<file path="src/rtl/key_mode_ctl.sv">
// key_mode_ctl
// Multi-key push-button front end. Every key gets its own lane with a
// two-flop synchroniser, a debounce counter, a short/long press classifier
// and a wrap-around mode counter. Lanes share nothing but clk and rst.
//
// Ports
//   clk          : sole clock, rising edge
//   rst          : asynchronous active-high reset
//   key          : raw key pins (KEY_NUM), polarity set by KEY_ACTIVE_LOW
//   key_deb      : debounced level per key, 1 = pressed
//   short_pulse  : one-cycle strobe per completed short press
//   long_pulse   : one-cycle strobe when a press reaches LONG_CYCLES
//   mode         : per-key mode counter, key i in bits [i*MW +: MW]
module key_mode_ctl #(
  parameter int KEY_NUM        = 4,
  parameter int DEB_CYCLES     = 20'h7_ffff,
  parameter int LONG_CYCLES    = 24'hFF_FFFF,
  parameter int MODE_NUM       = 2,
  parameter int KEY_ACTIVE_LOW = 1,
  localparam int MW            = (MODE_NUM > 2) ? $clog2(MODE_NUM) : 1
) (
  input  logic                  clk,
  input  logic                  rst,
  input  logic [KEY_NUM-1:0]    key,
  output logic [KEY_NUM-1:0]    key_deb,
  output logic [KEY_NUM-1:0]    short_pulse,
  output logic [KEY_NUM-1:0]    long_pulse,
  output logic [KEY_NUM*MW-1:0] mode
);

  localparam int DW = (DEB_CYCLES > 1) ? $clog2(DEB_CYCLES) : 1;
  localparam int PW = $clog2(LONG_CYCLES);

  localparam logic          REL_LVL   = (KEY_ACTIVE_LOW != 0) ? 1'b1 : 1'b0;
  localparam logic [DW-1:0] DEB_LAST  = DW'(DEB_CYCLES - 1);
  localparam logic [PW-1:0] PCNT_LAST = PW'(LONG_CYCLES - 2);
  localparam logic [MW-1:0] MODE_LAST = MW'(MODE_NUM - 1);

  localparam logic [1:0] S_IDLE  = 2'd0;
  localparam logic [1:0] S_PRESS = 2'd1;
  localparam logic [1:0] S_LONG  = 2'd2;

  for (genvar k = 0; k < KEY_NUM; k++) begin : g_lane
    logic          sync1_q, sync2_q;
    logic          lvl;
    logic          deb_q, deb_d;
    logic [DW-1:0] dcnt_q, dcnt_d;
    logic [1:0]    st_q, st_d;
    logic [PW-1:0] pcnt_q, pcnt_d;
    logic          short_q, short_d;
    logic          long_q, long_d;
    logic [MW-1:0] mode_q, mode_d;

    // Normalise polarity after the synchroniser: lvl = 1 means pressed.
    assign lvl = sync2_q ^ REL_LVL;

    // Debounce: accept a new level only after DEB_CYCLES consecutive
    // differing cycles; any return to the accepted level restarts the count.
    always_comb begin
      deb_d  = deb_q;
      dcnt_d = dcnt_q;
      if (lvl == deb_q) begin
        dcnt_d = '0;
      end else if (dcnt_q == DEB_LAST) begin
        deb_d  = lvl;
        dcnt_d = '0;
      end else begin
        dcnt_d = dcnt_q + DW'(1);
      end
    end

    // Press classifier and mode counter. IDLE is only ever entered with
    // key_deb low, so seeing it high in IDLE is the 0->1 edge.
    always_comb begin
      st_d    = st_q;
      pcnt_d  = pcnt_q;
      short_d = 1'b0;
      long_d  = 1'b0;
      mode_d  = mode_q;
      case (st_q)
        S_IDLE: begin
          if (deb_q) begin
            st_d   = S_PRESS;
            pcnt_d = '0;
          end
        end
        S_PRESS: begin
          // Release wins over reaching the long threshold in the same cycle.
          if (!deb_q) begin
            short_d = 1'b1;
            st_d    = S_IDLE;
            mode_d  = (mode_q == MODE_LAST) ? '0 : mode_q + MW'(1);
          end else if (pcnt_q == PCNT_LAST) begin
            long_d = 1'b1;
            st_d   = S_LONG;
            mode_d = '0;
          end else begin
            pcnt_d = pcnt_q + PW'(1);
          end
        end
        S_LONG: begin
          if (!deb_q) st_d = S_IDLE;
        end
        default: st_d = S_IDLE;
      endcase
    end

    always_ff @(posedge clk or posedge rst) begin
      if (rst) begin
        sync1_q <= REL_LVL;
        sync2_q <= REL_LVL;
        deb_q   <= 1'b0;
        dcnt_q  <= '0;
        st_q    <= S_IDLE;
        pcnt_q  <= '0;
        short_q <= 1'b0;
        long_q  <= 1'b0;
        mode_q  <= '0;
      end else begin
        sync1_q <= key[k];
        sync2_q <= sync1_q;
        deb_q   <= deb_d;
        dcnt_q  <= dcnt_d;
        st_q    <= st_d;
        pcnt_q  <= pcnt_d;
        short_q <= short_d;
        long_q  <= long_d;
        mode_q  <= mode_d;
      end
    end

    assign key_deb[k]          = deb_q;
    assign short_pulse[k]      = short_q;
    assign long_pulse[k]       = long_q;
    assign mode[k*MW +: MW]    = mode_q;
  end

endmodule

</file>
<file path="config.mk">
export PLATFORM = asap7
export DESIGN_NAME = key_mode_ctl
export DESIGN_NICKNAME = d
export VERILOG_FILES = /design/src/rtl/key_mode_ctl.sv
export SDC_FILE = /design/constraint.sdc
export NUM_CORES = 1
export LEC_CHECK = 0
export BUFFER_PORTS_ARGS = -buffer_cell BUFx2_ASAP7_75t_R
export CAP_MARGIN = 20
export CORE_ASPECT_RATIO = 0.5
export CORE_MARGIN = 1.5
export CORE_UTILIZATION = 43
export CORNER = WC
export DETAILED_ROUTE_END_ITERATION = 7
export PLACE_DENSITY = 0.66
export SETUP_SLACK_MARGIN = 50.0
export SYNTH_ARGS = -nofsm -noshare
export SYNTH_HDL_FRONTEND = slang
export SYNTH_SLANG_ARGS = --single-unit
</file>
<file path="constraint.sdc">
# times in ps, capacitances in fF
create_clock -name clk -period 1850 [get_ports clk]
set_input_delay 92.5 -clock clk [delete_from_list [all_inputs] [get_ports clk]]
set_output_delay 92.5 -clock clk [all_outputs]
set_load 10 [all_outputs]
</file>
Word-level counts from Yosys, hierarchy flattened:

Index checks and enable logic that the tools add are counted.

* input port bits: 6
* logic and storage cells: 200
* bits in registers: 204

* add/sub/neg operators: 12
* eq/ne operators: 44
* bitwise operators: 8
* reductions and logical operators: 24
* mux-type cells: 76

Operator list (count)
* $mux W24: 12
* $pmux W24 S2: 4
* $mux W19: 8
* $add A24 B1 Y24 const B: 4
* $eq A24 B24 Y1 const B: 4
* $add A19 B1 Y19 const B: 4
* $eq A19 B19 Y1 const B: 4
* $mux W1: 32
* $mux W2: 16
* $ne A2 B2 Y1 const B: 16
* $pmux W2 S3: 4
* $reduce_and A2 Y1: 8
* $reduce_and A4 Y1: 4
* $ne A3 B3 Y1 const B: 4
* $reduce_and A3 Y1: 4
* $eq A2 B1 Y1 const B: 4
* $eq A2 B2 Y1 const B: 4
* $logic_not A2 Y1: 4
* $ne A2 B1 Y1 const B: 4
* $not A1 Y1: 8
* $reduce_bool A2 Y1: 4
* $add A1 B1 Y1 const B: 4
* $eq A1 B1 Y1: 4

Logic depth before layout (Yosys ltp):

Gate-level depths: netlist of run 1.

* word-level depth: 4
* depth in mapped cells: 8
* gate-level depth less buffers: 7

Worst setup path before layout of run 1:

Ideal clock, no wire load.

* kind: register to register
* start point: register g_lane[1].pcnt_q[2]
* end point: register g_lane[1].pcnt_q[15]
* path slack: 1346.5 ps
* data arrival time: 468.0 ps
* setup time: 35.5 ps
* required time: 1814.5 ps
* stages on the path, launching flop included: 7
* path buffers: 1
* cell sequence: DFFASRHQNx1 -> OR5x1 -> OR4x1 -> BUFx2 -> OR4x1 -> OAI21x1 -> AND3x1

* word-level cells in the longest chain between the ends: 4

RTL lines
* start, declared: RTL line 49 `logic [PW-1:0] pcnt_q, pcnt_d;`
* start signal, assigned: RTL line 125 `pcnt_q <= pcnt_d;`
* $add A24 B1 Y24: RTL line 98 `pcnt_d = pcnt_q + PW'(1);`
* $mux W24: RTL line 93 `end else if (pcnt_q == PCNT_LAST) begin`
* $mux W24: RTL line 89 `if (!deb_q) begin`
* $pmux W24 S2: RTL line 80 `case (st_q)`

Parallel ways exist; a longest one is shown, timed or not. The select of a mux whose other input is x is not followed.
A chain may end at the register's enable or synchronous reset.

Final worst setup path of run 1:

* start point: register g_lane[1].pcnt_q[2]
* end point: register g_lane[1].pcnt_q[16]

The elaborated chain is that of the path after synthesis.

==> qor.csv, run 1 <==
stage,metric,value,unit
outcome,status,finished clean,
synthesis,Post-synth top cells,"204 x DFFASRHQNx1, 109 x AND3x1, 96 x OR3x1, 77 x NAND2x1, 74 x OR4x1",
critical_path,"Req. time, crit path",1932,ps
sta,Final Hold Vio Count,0,
detailed_routing,initial DRC count,207,
global_routing,global-route wire length before repair,3980,um
min_path,worst min path class,input port to flip-flop,
placement,# port buffers,21,
sta,"Period Utilization, post-route",28.3,%
flow_run,max-cap violations,0,
synthesis,synthesized flop and latch total,204,
power_and_ir_drop,PwrDens,855,nW/um2
synthesis,"count leader, synth",DFFASRHQNx1,
placement,dpl hpwl,1590,um
clocking,root buffer cell,BUFx8,
critical_path,CP peak stage delay,116,ps
detailed_routing,final WL,2320,um
cells_and_area,share of cells above drive strength 1,18.2,%
die,Initial Utilization,43.7,%
sta,"Slew Viols, Final",0,
die,num rows,48,
detailed_routing,DRC errors left,0,
sta,max_slew headroom,31.2,%
synthesis,Mapped Cells,966,
global_routing,Tot GR Track Use,5.91,%
die,core area,340,um2
critical_path,CP top delay family,simple AND/OR/NAND/NOR gates,
critical_path,Setup crit end kind,flip-flop,
sta,max frequency,1910,MHz
synthesis,Netlist cell types,28,
clocking,CTS Sinks,204,
detailed_routing,DR vias,9227,
clocking,Inserted Clock Buffers,13,
sta,slew of the pin with the lowest slew margin,220,ps
global_routing,GR Overflow Total,0,
synthesis,Post-synth top flop,DFFASRHQNx1,
synthesis,Post-Syn Area,149,um2
die,# IOs,22,
die,Die Span Y,16.2,um
critical_path,Worst R2R Setup Slack,1327,ps
clocking,TritonCTS clock tree,done,
critical_path,crit path max-delay cell type,DFFASRHQNx1,
detailed_routing,WL M4,121,um
critical_path,"critical path fanouts, max",13,
cells_and_area,number of diodes,0,
clocking,H-tree levels,1,
clocking,later-pin clock latency in the skew report,114,ps
cells_and_area,Area Overhead vs Synth,9.92,%
synthesis,async set-or-reset flop fraction in the synthesized netlist,100,%
global_routing,vias in the first global route,8658,
clocking,Clock transition at path regs,24,ps
sta,Final Critical Period,523,ps
power_and_ir_drop,Worst VDD drop,0.000409,V
detailed_routing,Routed M3 length,1220,um
clocking,CTS resizes,0,
sta,Worst Skew,10.2,ps
synthesis,cell taking the most area after synthesis,DFFASRHQNx1,
critical_path,crit start category,flip-flop,
cells_and_area,final net count,1158,
clocking,maximum clock path buffer count,3,
detailed_routing,1st-pass router iterations,3,
critical_path,"critical path, cell by cell","OR5x1, OR4x1, OR3x1, XOR2x2, AND2x2",
critical_path,worst path bufs/invs,0,
sta,Fin Setup TNS,0,ps
global_routing,largest net degree at the start of global routing,60,
detailed_routing,routed vias/inst,7.22,
clocking,hold_buf cts,4,
die,die width,29.3,um
sta,worst hold slack,4.11,ps
placement,Final Wtd Congestion,0.533,
detailed_routing,M2 Routed Length,946,um
sta,RSZ-0062 raised after global routing,no,
synthesis,Avg Inst Size Synth,0.154,um2
synthesis,Yosys Warn Count,1,
detailed_routing,Antenna Nets Post-Route,0,
power_and_ir_drop,LEAKAGE,1580,nW
critical_path,CP Class,flip-flop to flip-flop,
synthesis,sequential area share after synthesis,52.0,%
sta,setup violators final,0,
synthesis,synth top area cells,"DFFASRHQNx1 52%, AND3x1 6.4%, OR3x1 5.6%",
detailed_routing,routed length per instance,1.82,um
synthesis,share of the synthesized area in the top cell type,52.0,%
clocking,Setup Buffers After CTS,0,
die,DIE AREA,473,um2
critical_path,crit path DAT,605,ps
## metal layers
layer / global-route usage [%] / vias to the layer above / part of all wire [%]
M6: 0 / 0 / 0
M2: 13.9 / 5354 / 41
M7: 0 / - / 0
M3: 12.6 / 327 / 52
M1: - / 3506 / -
M4: 1.18 / 40 / 5.2
M5: 0.884 / 0 / 1.7
## sequential cells by signal (all words and copies together) (netlist names)
| register | cells |
|---|---|
| g_lane.deb_q | 4 |
| g_lane.long_q | 4 |
| g_lane.sync2_q | 4 |
| g_lane.dcnt_q | 76 |
| g_lane.st_q | 8 |
| g_lane.sync1_q | 4 |
| g_lane.short_q | 4 |
| g_lane.pcnt_q | 96 |
| g_lane.mode_q | 4 |
## report_power, final
group | internal, mW | switching, mW | leakage (nW)
combinational | 0.00146 | 0.00532 | 1110
clock | 0.0376 | 0.0352 | 95.2
sequential | 0.0577 | 0.000918 | 374
total | 0.0968 | 0.0414 | 1580
## cells in the final DEF, fill, tap and decap left out, drive strengths merged, types with 12 or more instances in the layout
| cell type | instances |
|---|---|
| DFFASRHQN | 204 |
| TIEHI | 204 |
| AND3 | 109 |
| OR3 | 96 |
| NAND2 | 77 |
| OR4 | 74 |
| INV | 67 |
| AND2 | 61 |
| OAI21 | 50 |
| BUF | 44 |
| XOR2 | 43 |
| OR2 | 27 |
| OR5 | 21 |
| AO21 | 17 |
| OA211 | 12 |
| NOR2 | 12 |
## through the flow
| stage | power (mW) | instances | utilization [%] | setup WS [ps] | instance area [um2] |
|---|---|---|---|---|---|
| 6_report | 0.140 | 1278 | 48.1 | 1327 | 164 |
| 5_1_grt | 0.145 | 1278 | 48.1 | 1313 | 164 |
| 4_1_cts | 0.141 | 1278 | 48.1 | 1327 | 164 |
| 3_5_place_dp | 0.0680 | 1254 | 46.6 | 1328 | 159 |
| 3_3_place_gp | 0.0679 | 1254 | 46.6 | 1333 | 159 |
| 2_1_floorplan | 0.0671 | 1169 | - | 501 | 158 |
## logic make-up (layout without fill, tap and decap cells)
| kind of cell | Yosys count | after routing | synth area share, % |
|---|---|---|---|
| buffers and inverters | 123 | 111 | 4.83 |
| AND/OR/NAND/NOR | 478 | 478 | 29.3 |
| XOR/XNOR | 50 | 50 | 5.39 |
| flip-flops | 204 | 204 | 52.0 |
| AO/OA/AOI/OAI | 110 | 110 | 8.46 |
| other | 1 | 204 | 0.0294 |
## path summary, 6_finish.rpt
path / start / to / depth (start not counted)
worst max-delay path: g_lane[1].pcnt_q[2] / g_lane[1].pcnt_q[16] / 5
worst min-delay path: key[3] / g_lane[3].sync1_q / 2
worst max register to register: g_lane[1].pcnt_q[2] / g_lane[1].pcnt_q[16] / 5
worst min register to register: g_lane[0].sync1_q / g_lane[0].sync2_q / 1
max in group asynchronous: rst / g_lane[3].sync2_q / 3
min in group asynchronous: rst / g_lane[2].pcnt_q[13] / 2
## area by class of cell
| cell class | count | area (um2) |
|---|---|---|
| flip-flops and latches | 204 | 77.3 |
| clock buffers | 16 | 4.16 |
| clock inverters | 4 | 0.408 |
| tie cells | 204 | 8.92 |
| well taps | 121 | 3.53 |
| repair buffers | 28 | 2.14 |
| fillers | 1663 | 177 |
| multi-input cells | 638 | 64.2 |
| inverters | 63 | 2.83 |
(Power assumes the default switching activity.)
==> run 2: changes to the inputs <==
==> constraint.sdc (replaced) <==
# times in ps, capacitances in fF
create_clock -name clk -period 500 [get_ports clk]
set_input_delay 25 -clock clk [delete_from_list [all_inputs] [get_ports clk]]
set_output_delay 25 -clock clk [all_outputs]
set_load 10 [all_outputs]
==> run 2 against run 1 <==
  * Via count increased by 7.6%
  * First-iteration DRC count increased by 6.3%
  * Register-to-register slack got worse by 1300 ps
  * Sequential share of layout area decreased by 3.3 points
  * Setup slack got worse by 1300 ps
  * Critical path depth increased by 1
  * Sequential cell count unchanged
  * Fmax increased by 15%
  * Largest power group unchanged
==> qor.csv, run 2 (same netlist as run 1, synthesis figures left out) <==
stage,metric,value,unit
detailed_routing,DRC errors left,0,
detailed_routing,routed length per instance,1.73,um
sta,"Period Utilization, post-route",90.7,%
sta,slew of the pin with the lowest slew margin,201,ps
detailed_routing,DR vias,9928,
detailed_routing,initial DRC count,220,
cells_and_area,share of cells above drive strength 1,28.3,%
power_and_ir_drop,Worst VDD drop,0.00174,V
placement,dpl hpwl,1670,um
global_routing,vias in the first global route,9225,
critical_path,crit start category,flip-flop,
critical_path,"Req. time, crit path",586,ps
power_and_ir_drop,Sequential Power Share,40.2,%
die,# IOs,22,
placement,Post-DP Area,164,um2
clocking,root buffer cell,BUFx8,
clocking,maximum clock path buffer count,3,
cells_and_area,"Core Util, Final",51.6,%
power_and_ir_drop,sw frac,30.0,%
die,num rows,48,
die,Initial Utilization,43.7,%
clocking,later-pin clock latency in the skew report,118,ps
global_routing,largest net degree at the start of global routing,83,
sta,Final Hold Vio Count,0,
power_and_ir_drop,LEAKAGE,1830,nW
placement,# port buffers,21,
min_path,worst min path class,input port to flip-flop,
flow_run,max-cap violations,0,
sta,setup violators final,0,
cells_and_area,final net count,1310,
cells_and_area,max FFs per register,96,
clocking,CTS Sinks,204,
power_and_ir_drop,design internal power,0.372,mW
sta,RSZ-0062 raised after global routing,yes,
sta,Fin Setup TNS,0,ps
power_and_ir_drop,Switch Pwr,0.161,mW
critical_path,CP Class,flip-flop to flip-flop,
power_and_ir_drop,PwrDens,3050,nW/um2
sta,Worst Skew,13.8,ps
clocking,Clock transition at path regs,24,ps
detailed_routing,Antenna Nets Post-Route,0,
cells_and_area,most frequent cells in the layout,"204 x DFFASRHQNx1, 204 x TIEHIx1, 168 x BUFx2",
cells_and_area,number of diodes,0,
placement,placed instance count,1327,
cells_and_area,Largest regs,"g_lane.pcnt_q (96), g_lane.dcnt_q (76), g_lane.st_q (8)",
global_routing,Tot GR Track Use,6.23,%
critical_path,Setup crit end kind,flip-flop,
global_routing,GR Overflow Total,0,
cells_and_area,filler cell count,1717,
cells_and_area,Finished Cell Area,176,um2
die,core area,340,um2
sta,Final Critical Period,453,ps
sta,"Slew Viols, Final",0,
die,Die Span Y,16.2,um
sta,max_slew headroom,37.3,%
critical_path,"critical path fanouts, max",3,
clocking,H-tree levels,1,
die,DIE AREA,473,um2
critical_path,crit path DAT,539,ps
detailed_routing,1st-pass router iterations,4,
cells_and_area,Biggest register,g_lane.pcnt_q,
power_and_ir_drop,Comb power frac,6.1,%
sta,max frequency,2210,MHz
placement,Final Wtd Congestion,0.563,
die,die width,29.3,um
critical_path,Worst R2R Setup Slack,47,ps
cells_and_area,Area Overhead vs Synth,18.0,%
outcome,status,finished clean,
sta,worst hold slack,10.8,ps
detailed_routing,final WL,2470,um
cells_and_area,Layout Cells excl Fill,1432,
clocking,TritonCTS clock tree,done,
clocking,Inserted Clock Buffers,13,
global_routing,global-route wire length before repair,4140,um
power_and_ir_drop,clock power share,53.6,%
detailed_routing,routed vias/inst,6.93,
==> run 2: cell count changes in the layout (fill, tap and decap cells not counted), sizes merged <==
cell	change
BUF	+154
==> run 2: power by group through the flow <==
stage	clock network (mW)	registers, mW	logic (mW)
floorplan	0	0.222	0.0226
global placement	0	0.220	0.0287
detailed placement	0	0.221	0.0290
CTS	0.292	0.215	0.0315
global route	0.303	0.215	0.0354
finish	0.287	0.215	0.0328
==> run 2: final cells by class <==
cell class	instances	area [um2]	area share (%)
Inverter	63	2.90	1.65
Clock inverter	4	0.539	0.307
Sequential cell	204	77.3	44.0
Tie cell	204	8.92	5.08
Tap cell	121	3.53	2.01
Clock buffer	18	4.46	2.54
Timing Repair Buffer	180	13.4	7.66
Multi-Input combinational cell	638	64.5	36.7
==> run 2: routing by layer <==
metal / vias to the layer above / part of all wire [%] / GRT usage (%) / routed length [um]
M7: - / 0 / 0 / 0
M6: 0 / 0 / 0 / 0
M5: 0 / 1.6 / 0.816 / 40
M4: 37 / 5.9 / 1.28 / 145
M3: 398 / 52 / 13.4 / 1280
M2: 5681 / 41 / 14.7 / 1000
M1: 3812 / - / - / -
==> run 2: final timing paths <==
kind,depth (start not counted),to,start
hold reg to reg,1,g_lane[2].sync2_q,g_lane[2].sync1_q
setup reg to reg,6,g_lane[3].pcnt_q[17],g_lane[3].pcnt_q[7]
max in group asynchronous,6,g_lane[2].pcnt_q[8],rst
min in group asynchronous,5,g_lane[1].pcnt_q[15],rst
setup / recovery,6,g_lane[3].pcnt_q[17],g_lane[3].pcnt_q[7]
hold / removal,5,g_lane[0].sync1_q,key[0]
==> run 2: timing repair <==
| item | in CTS | in global routing |
|---|---|---|
| setup buffers | 33 | 30 |
| cloned | 0 | 0 |
| hold buffers | 20 | 0 |
| pin swaps | 18 | 31 |
| endpoints found under the setup margin | 38 | 39 |
| hold endpoints to repair | 81 | 0 |
| resized for setup | 4 | 9 |
==> run 2: stage by stage <==
stage	power [mW]	setup WS (ps)
2_1_floorplan	0.244	0.179
5_1_grt	0.554	39.5
3_3_place_gp	0.249	15.5
6_report	0.535	46.6
4_1_cts	0.538	43.9
3_5_place_dp	0.250	11.9
==> run 2: critical path, cell delays in order (launching register included) <==
cell,delay (ps)
DFFASRHQNx1,94
OR4x1,77
BUFx3,39
OR5x1,77
OR5x1,76
NAND2x1,18
OA211x2,39
==> run 3: changes to the inputs <==
--- a/config.mk
+++ b/config.mk
@@ -7,12 +7,14 @@
 export LEC_CHECK = 0
 export BUFFER_PORTS_ARGS = -buffer_cell BUFx2_ASAP7_75t_R
 export CAP_MARGIN = 20
+export CELL_PAD_IN_SITES_DETAIL_PLACEMENT = 0
+export CELL_PAD_IN_SITES_GLOBAL_PLACEMENT = 1
 export CORE_ASPECT_RATIO = 0.5
 export CORE_MARGIN = 1.5
 export CORE_UTILIZATION = 43
 export CORNER = WC
 export DETAILED_ROUTE_END_ITERATION = 7
-export PLACE_DENSITY = 0.66
+export PLACE_DENSITY = 0.75
 export SETUP_SLACK_MARGIN = 50.0
 export SYNTH_ARGS = -nofsm -noshare
 export SYNTH_HDL_FRONTEND = slang
==> run 3 against run 2 <==
  * The run now ends with hold timing unresolved
  * Utilization shrank 0.18 points
  * Total power shrank 2.3%
  * Critical endpoint is now g_lane[1].pcnt_q[16]
  * Die area is the same
  * Design area shrank 0.35%
==> qor.csv, run 3 (same netlist as run 1, synthesis figures left out) <==
stage,metric,value,unit
outcome,status,"complete, but fails checks",
outcome,failing checks,hold timing,
sta,worst hold slack,-0.483,ps
power_and_ir_drop,Total Power,0.523,mW
detailed_routing,1st-pass router iterations,4,
clocking,Inserted Clock Buffers,13,
sta,"Slew Viols, Final",0,
detailed_routing,initial DRC count,249,
die,Initial Utilization,43.7,%
critical_path,crit path DAT,533,ps
cells_and_area,Layout Cells excl Fill,1426,
die,core area,340,um2
cells_and_area,Biggest register,g_lane.pcnt_q,
power_and_ir_drop,PwrDens,2990,nW/um2
clocking,maximum clock path buffer count,3,
clocking,later-pin clock latency in the skew report,115,ps
sta,Final Hold Vio Count,1,
critical_path,"Req. time, crit path",582,ps
critical_path,Worst R2R Start,g_lane[1].pcnt_q[4],
die,# IOs,22,
cells_and_area,number of diodes,0,
global_routing,vias in the first global route,9074,
sta,Final Critical Period,451,ps
clocking,root buffer cell,BUFx8,
global_routing,largest net degree at the start of global routing,78,
placement,# port buffers,21,
sta,Worst Skew,12.1,ps
die,Die Span Y,16.2,um
sta,setup violators final,0,
detailed_routing,final WL,2490,um
critical_path,"critical path fanouts, max",7,
cells_and_area,final net count,1305,
cells_and_area,share of cells above drive strength 1,27.7,%
power_and_ir_drop,Worst VDD drop,0.00229,V
die,DIE AREA,473,um2
global_routing,GR Overflow Total,0,
detailed_routing,routed vias/inst,6.94,
cells_and_area,Largest regs,"g_lane.pcnt_q (96), g_lane.dcnt_q (76), g_lane.st_q (8)",
sta,slew of the pin with the lowest slew margin,220,ps
critical_path,crit start category,flip-flop,
clocking,H-tree levels,1,
clocking,TritonCTS clock tree,done,
critical_path,Worst R2R Setup Slack,49,ps
clocking,CTS Sinks,204,
clocking,Clock transition at path regs,24,ps
placement,Final Wtd Congestion,0.551,
critical_path,CP Class,flip-flop to flip-flop,
cells_and_area,max FFs per register,96,
min_path,worst min path class,input port to async pin,
sta,RSZ-0062 raised after global routing,yes,
sta,max_slew headroom,31.3,%
critical_path,Setup crit end kind,flip-flop,
global_routing,Tot GR Track Use,6.26,%
sta,"Period Utilization, post-route",90.1,%
detailed_routing,DRC errors left,0,
cells_and_area,Area Overhead vs Synth,17.6,%
die,die width,29.3,um
global_routing,global-route wire length before repair,4170,um
cells_and_area,most frequent cells in the layout,"204 x DFFASRHQNx1, 204 x TIEHIx1, 168 x BUFx2",
detailed_routing,routed length per instance,1.74,um
sta,Fin Setup TNS,0,ps
die,num rows,48,
sta,max frequency,2220,MHz
placement,dpl hpwl,1700,um
detailed_routing,Antenna Nets Post-Route,0,
placement,placed instance count,1329,
critical_path,Reg-to-Reg End,g_lane[1].pcnt_q[16],
critical_path,worst reg2reg path depth,5,
power_and_ir_drop,LEAKAGE,1810,nW
detailed_routing,DR vias,9898,
flow_run,max-cap violations,0,
## run 3: layout make-up
cell class	instances	area, um2
inverters	63	2.89
clock inverters	4	0.700
repair buffers	175	13.0
multi-input cells	638	64.4
flip-flops and latches	204	77.3
clock buffers	17	4.16
fillers	1755	165
tie cells	204	8.92
well taps	121	3.53
## run 3: worst max-delay path by stage
stage / from / endpoint / slack, ps
after floorplan: g_lane[2].pcnt_q[16] / g_lane[2].pcnt_q[3] / 0.2
after global placement: g_lane[1].pcnt_q[4] / g_lane[1].pcnt_q[11] / 26
after detailed placement: g_lane[2].pcnt_q[19] / g_lane[2].pcnt_q[3] / 21
after CTS: g_lane[1].pcnt_q[4] / g_lane[1].pcnt_q[16] / 48
after global routing: g_lane[1].pcnt_q[4] / g_lane[1].pcnt_q[16] / 40
final: g_lane[1].pcnt_q[4] / g_lane[1].pcnt_q[16] / 49
## run 3: worst max-delay path, cell delays in order (launching register included)
cell and delay [ps]:
DFFASRHQNx1 93, OR5x1 82, OR4x2 91, OR3x1 68
XOR2x2 57, AND2x2 28
## run 3: timing repair
| action | 4_1_cts | 5_1_grt |
|---|---|---|
| setup buffers | 25 | 33 |
| endpoints found under the setup margin | 37 | 44 |
| hold buffers | 18 | 0 |
| pin swaps | 16 | 31 |
| hold endpoints to repair | 74 | 0 |
| gates resized for setup | 7 | 4 |
## run 3: report_power, final
part	internal, mW	switching, mW	leakage, nW
Clock	0.140	0.135	97.6
Combinational	0.00861	0.0225	1340
Sequential	0.213	0.00171	374
## run 3: through the flow
stage	area, um2	utilization, %	setup WS (ps)	hold WS (ps)
after floorplan	158	-	0.179	6.14
after global placement	164	48.3	26.3	31.8
after detailed placement	164	48.3	20.6	31.9
after CTS	172	50.7	48.1	4.14
after global routing	175	51.4	39.6	4.72
final	175	51.4	49.3	-0.483
## run 3: metal layers
| layer | routed length [um] | track usage [%] |
|---|---|---|
| M2 | 1010 | 14.8 |
| M3 | 1290 | 13.4 |
| M4 | 149 | 1.45 |
| M5 | 35 | 0.705 |
| M6 | 0 | 0 |
| M7 | 0 | 0 |
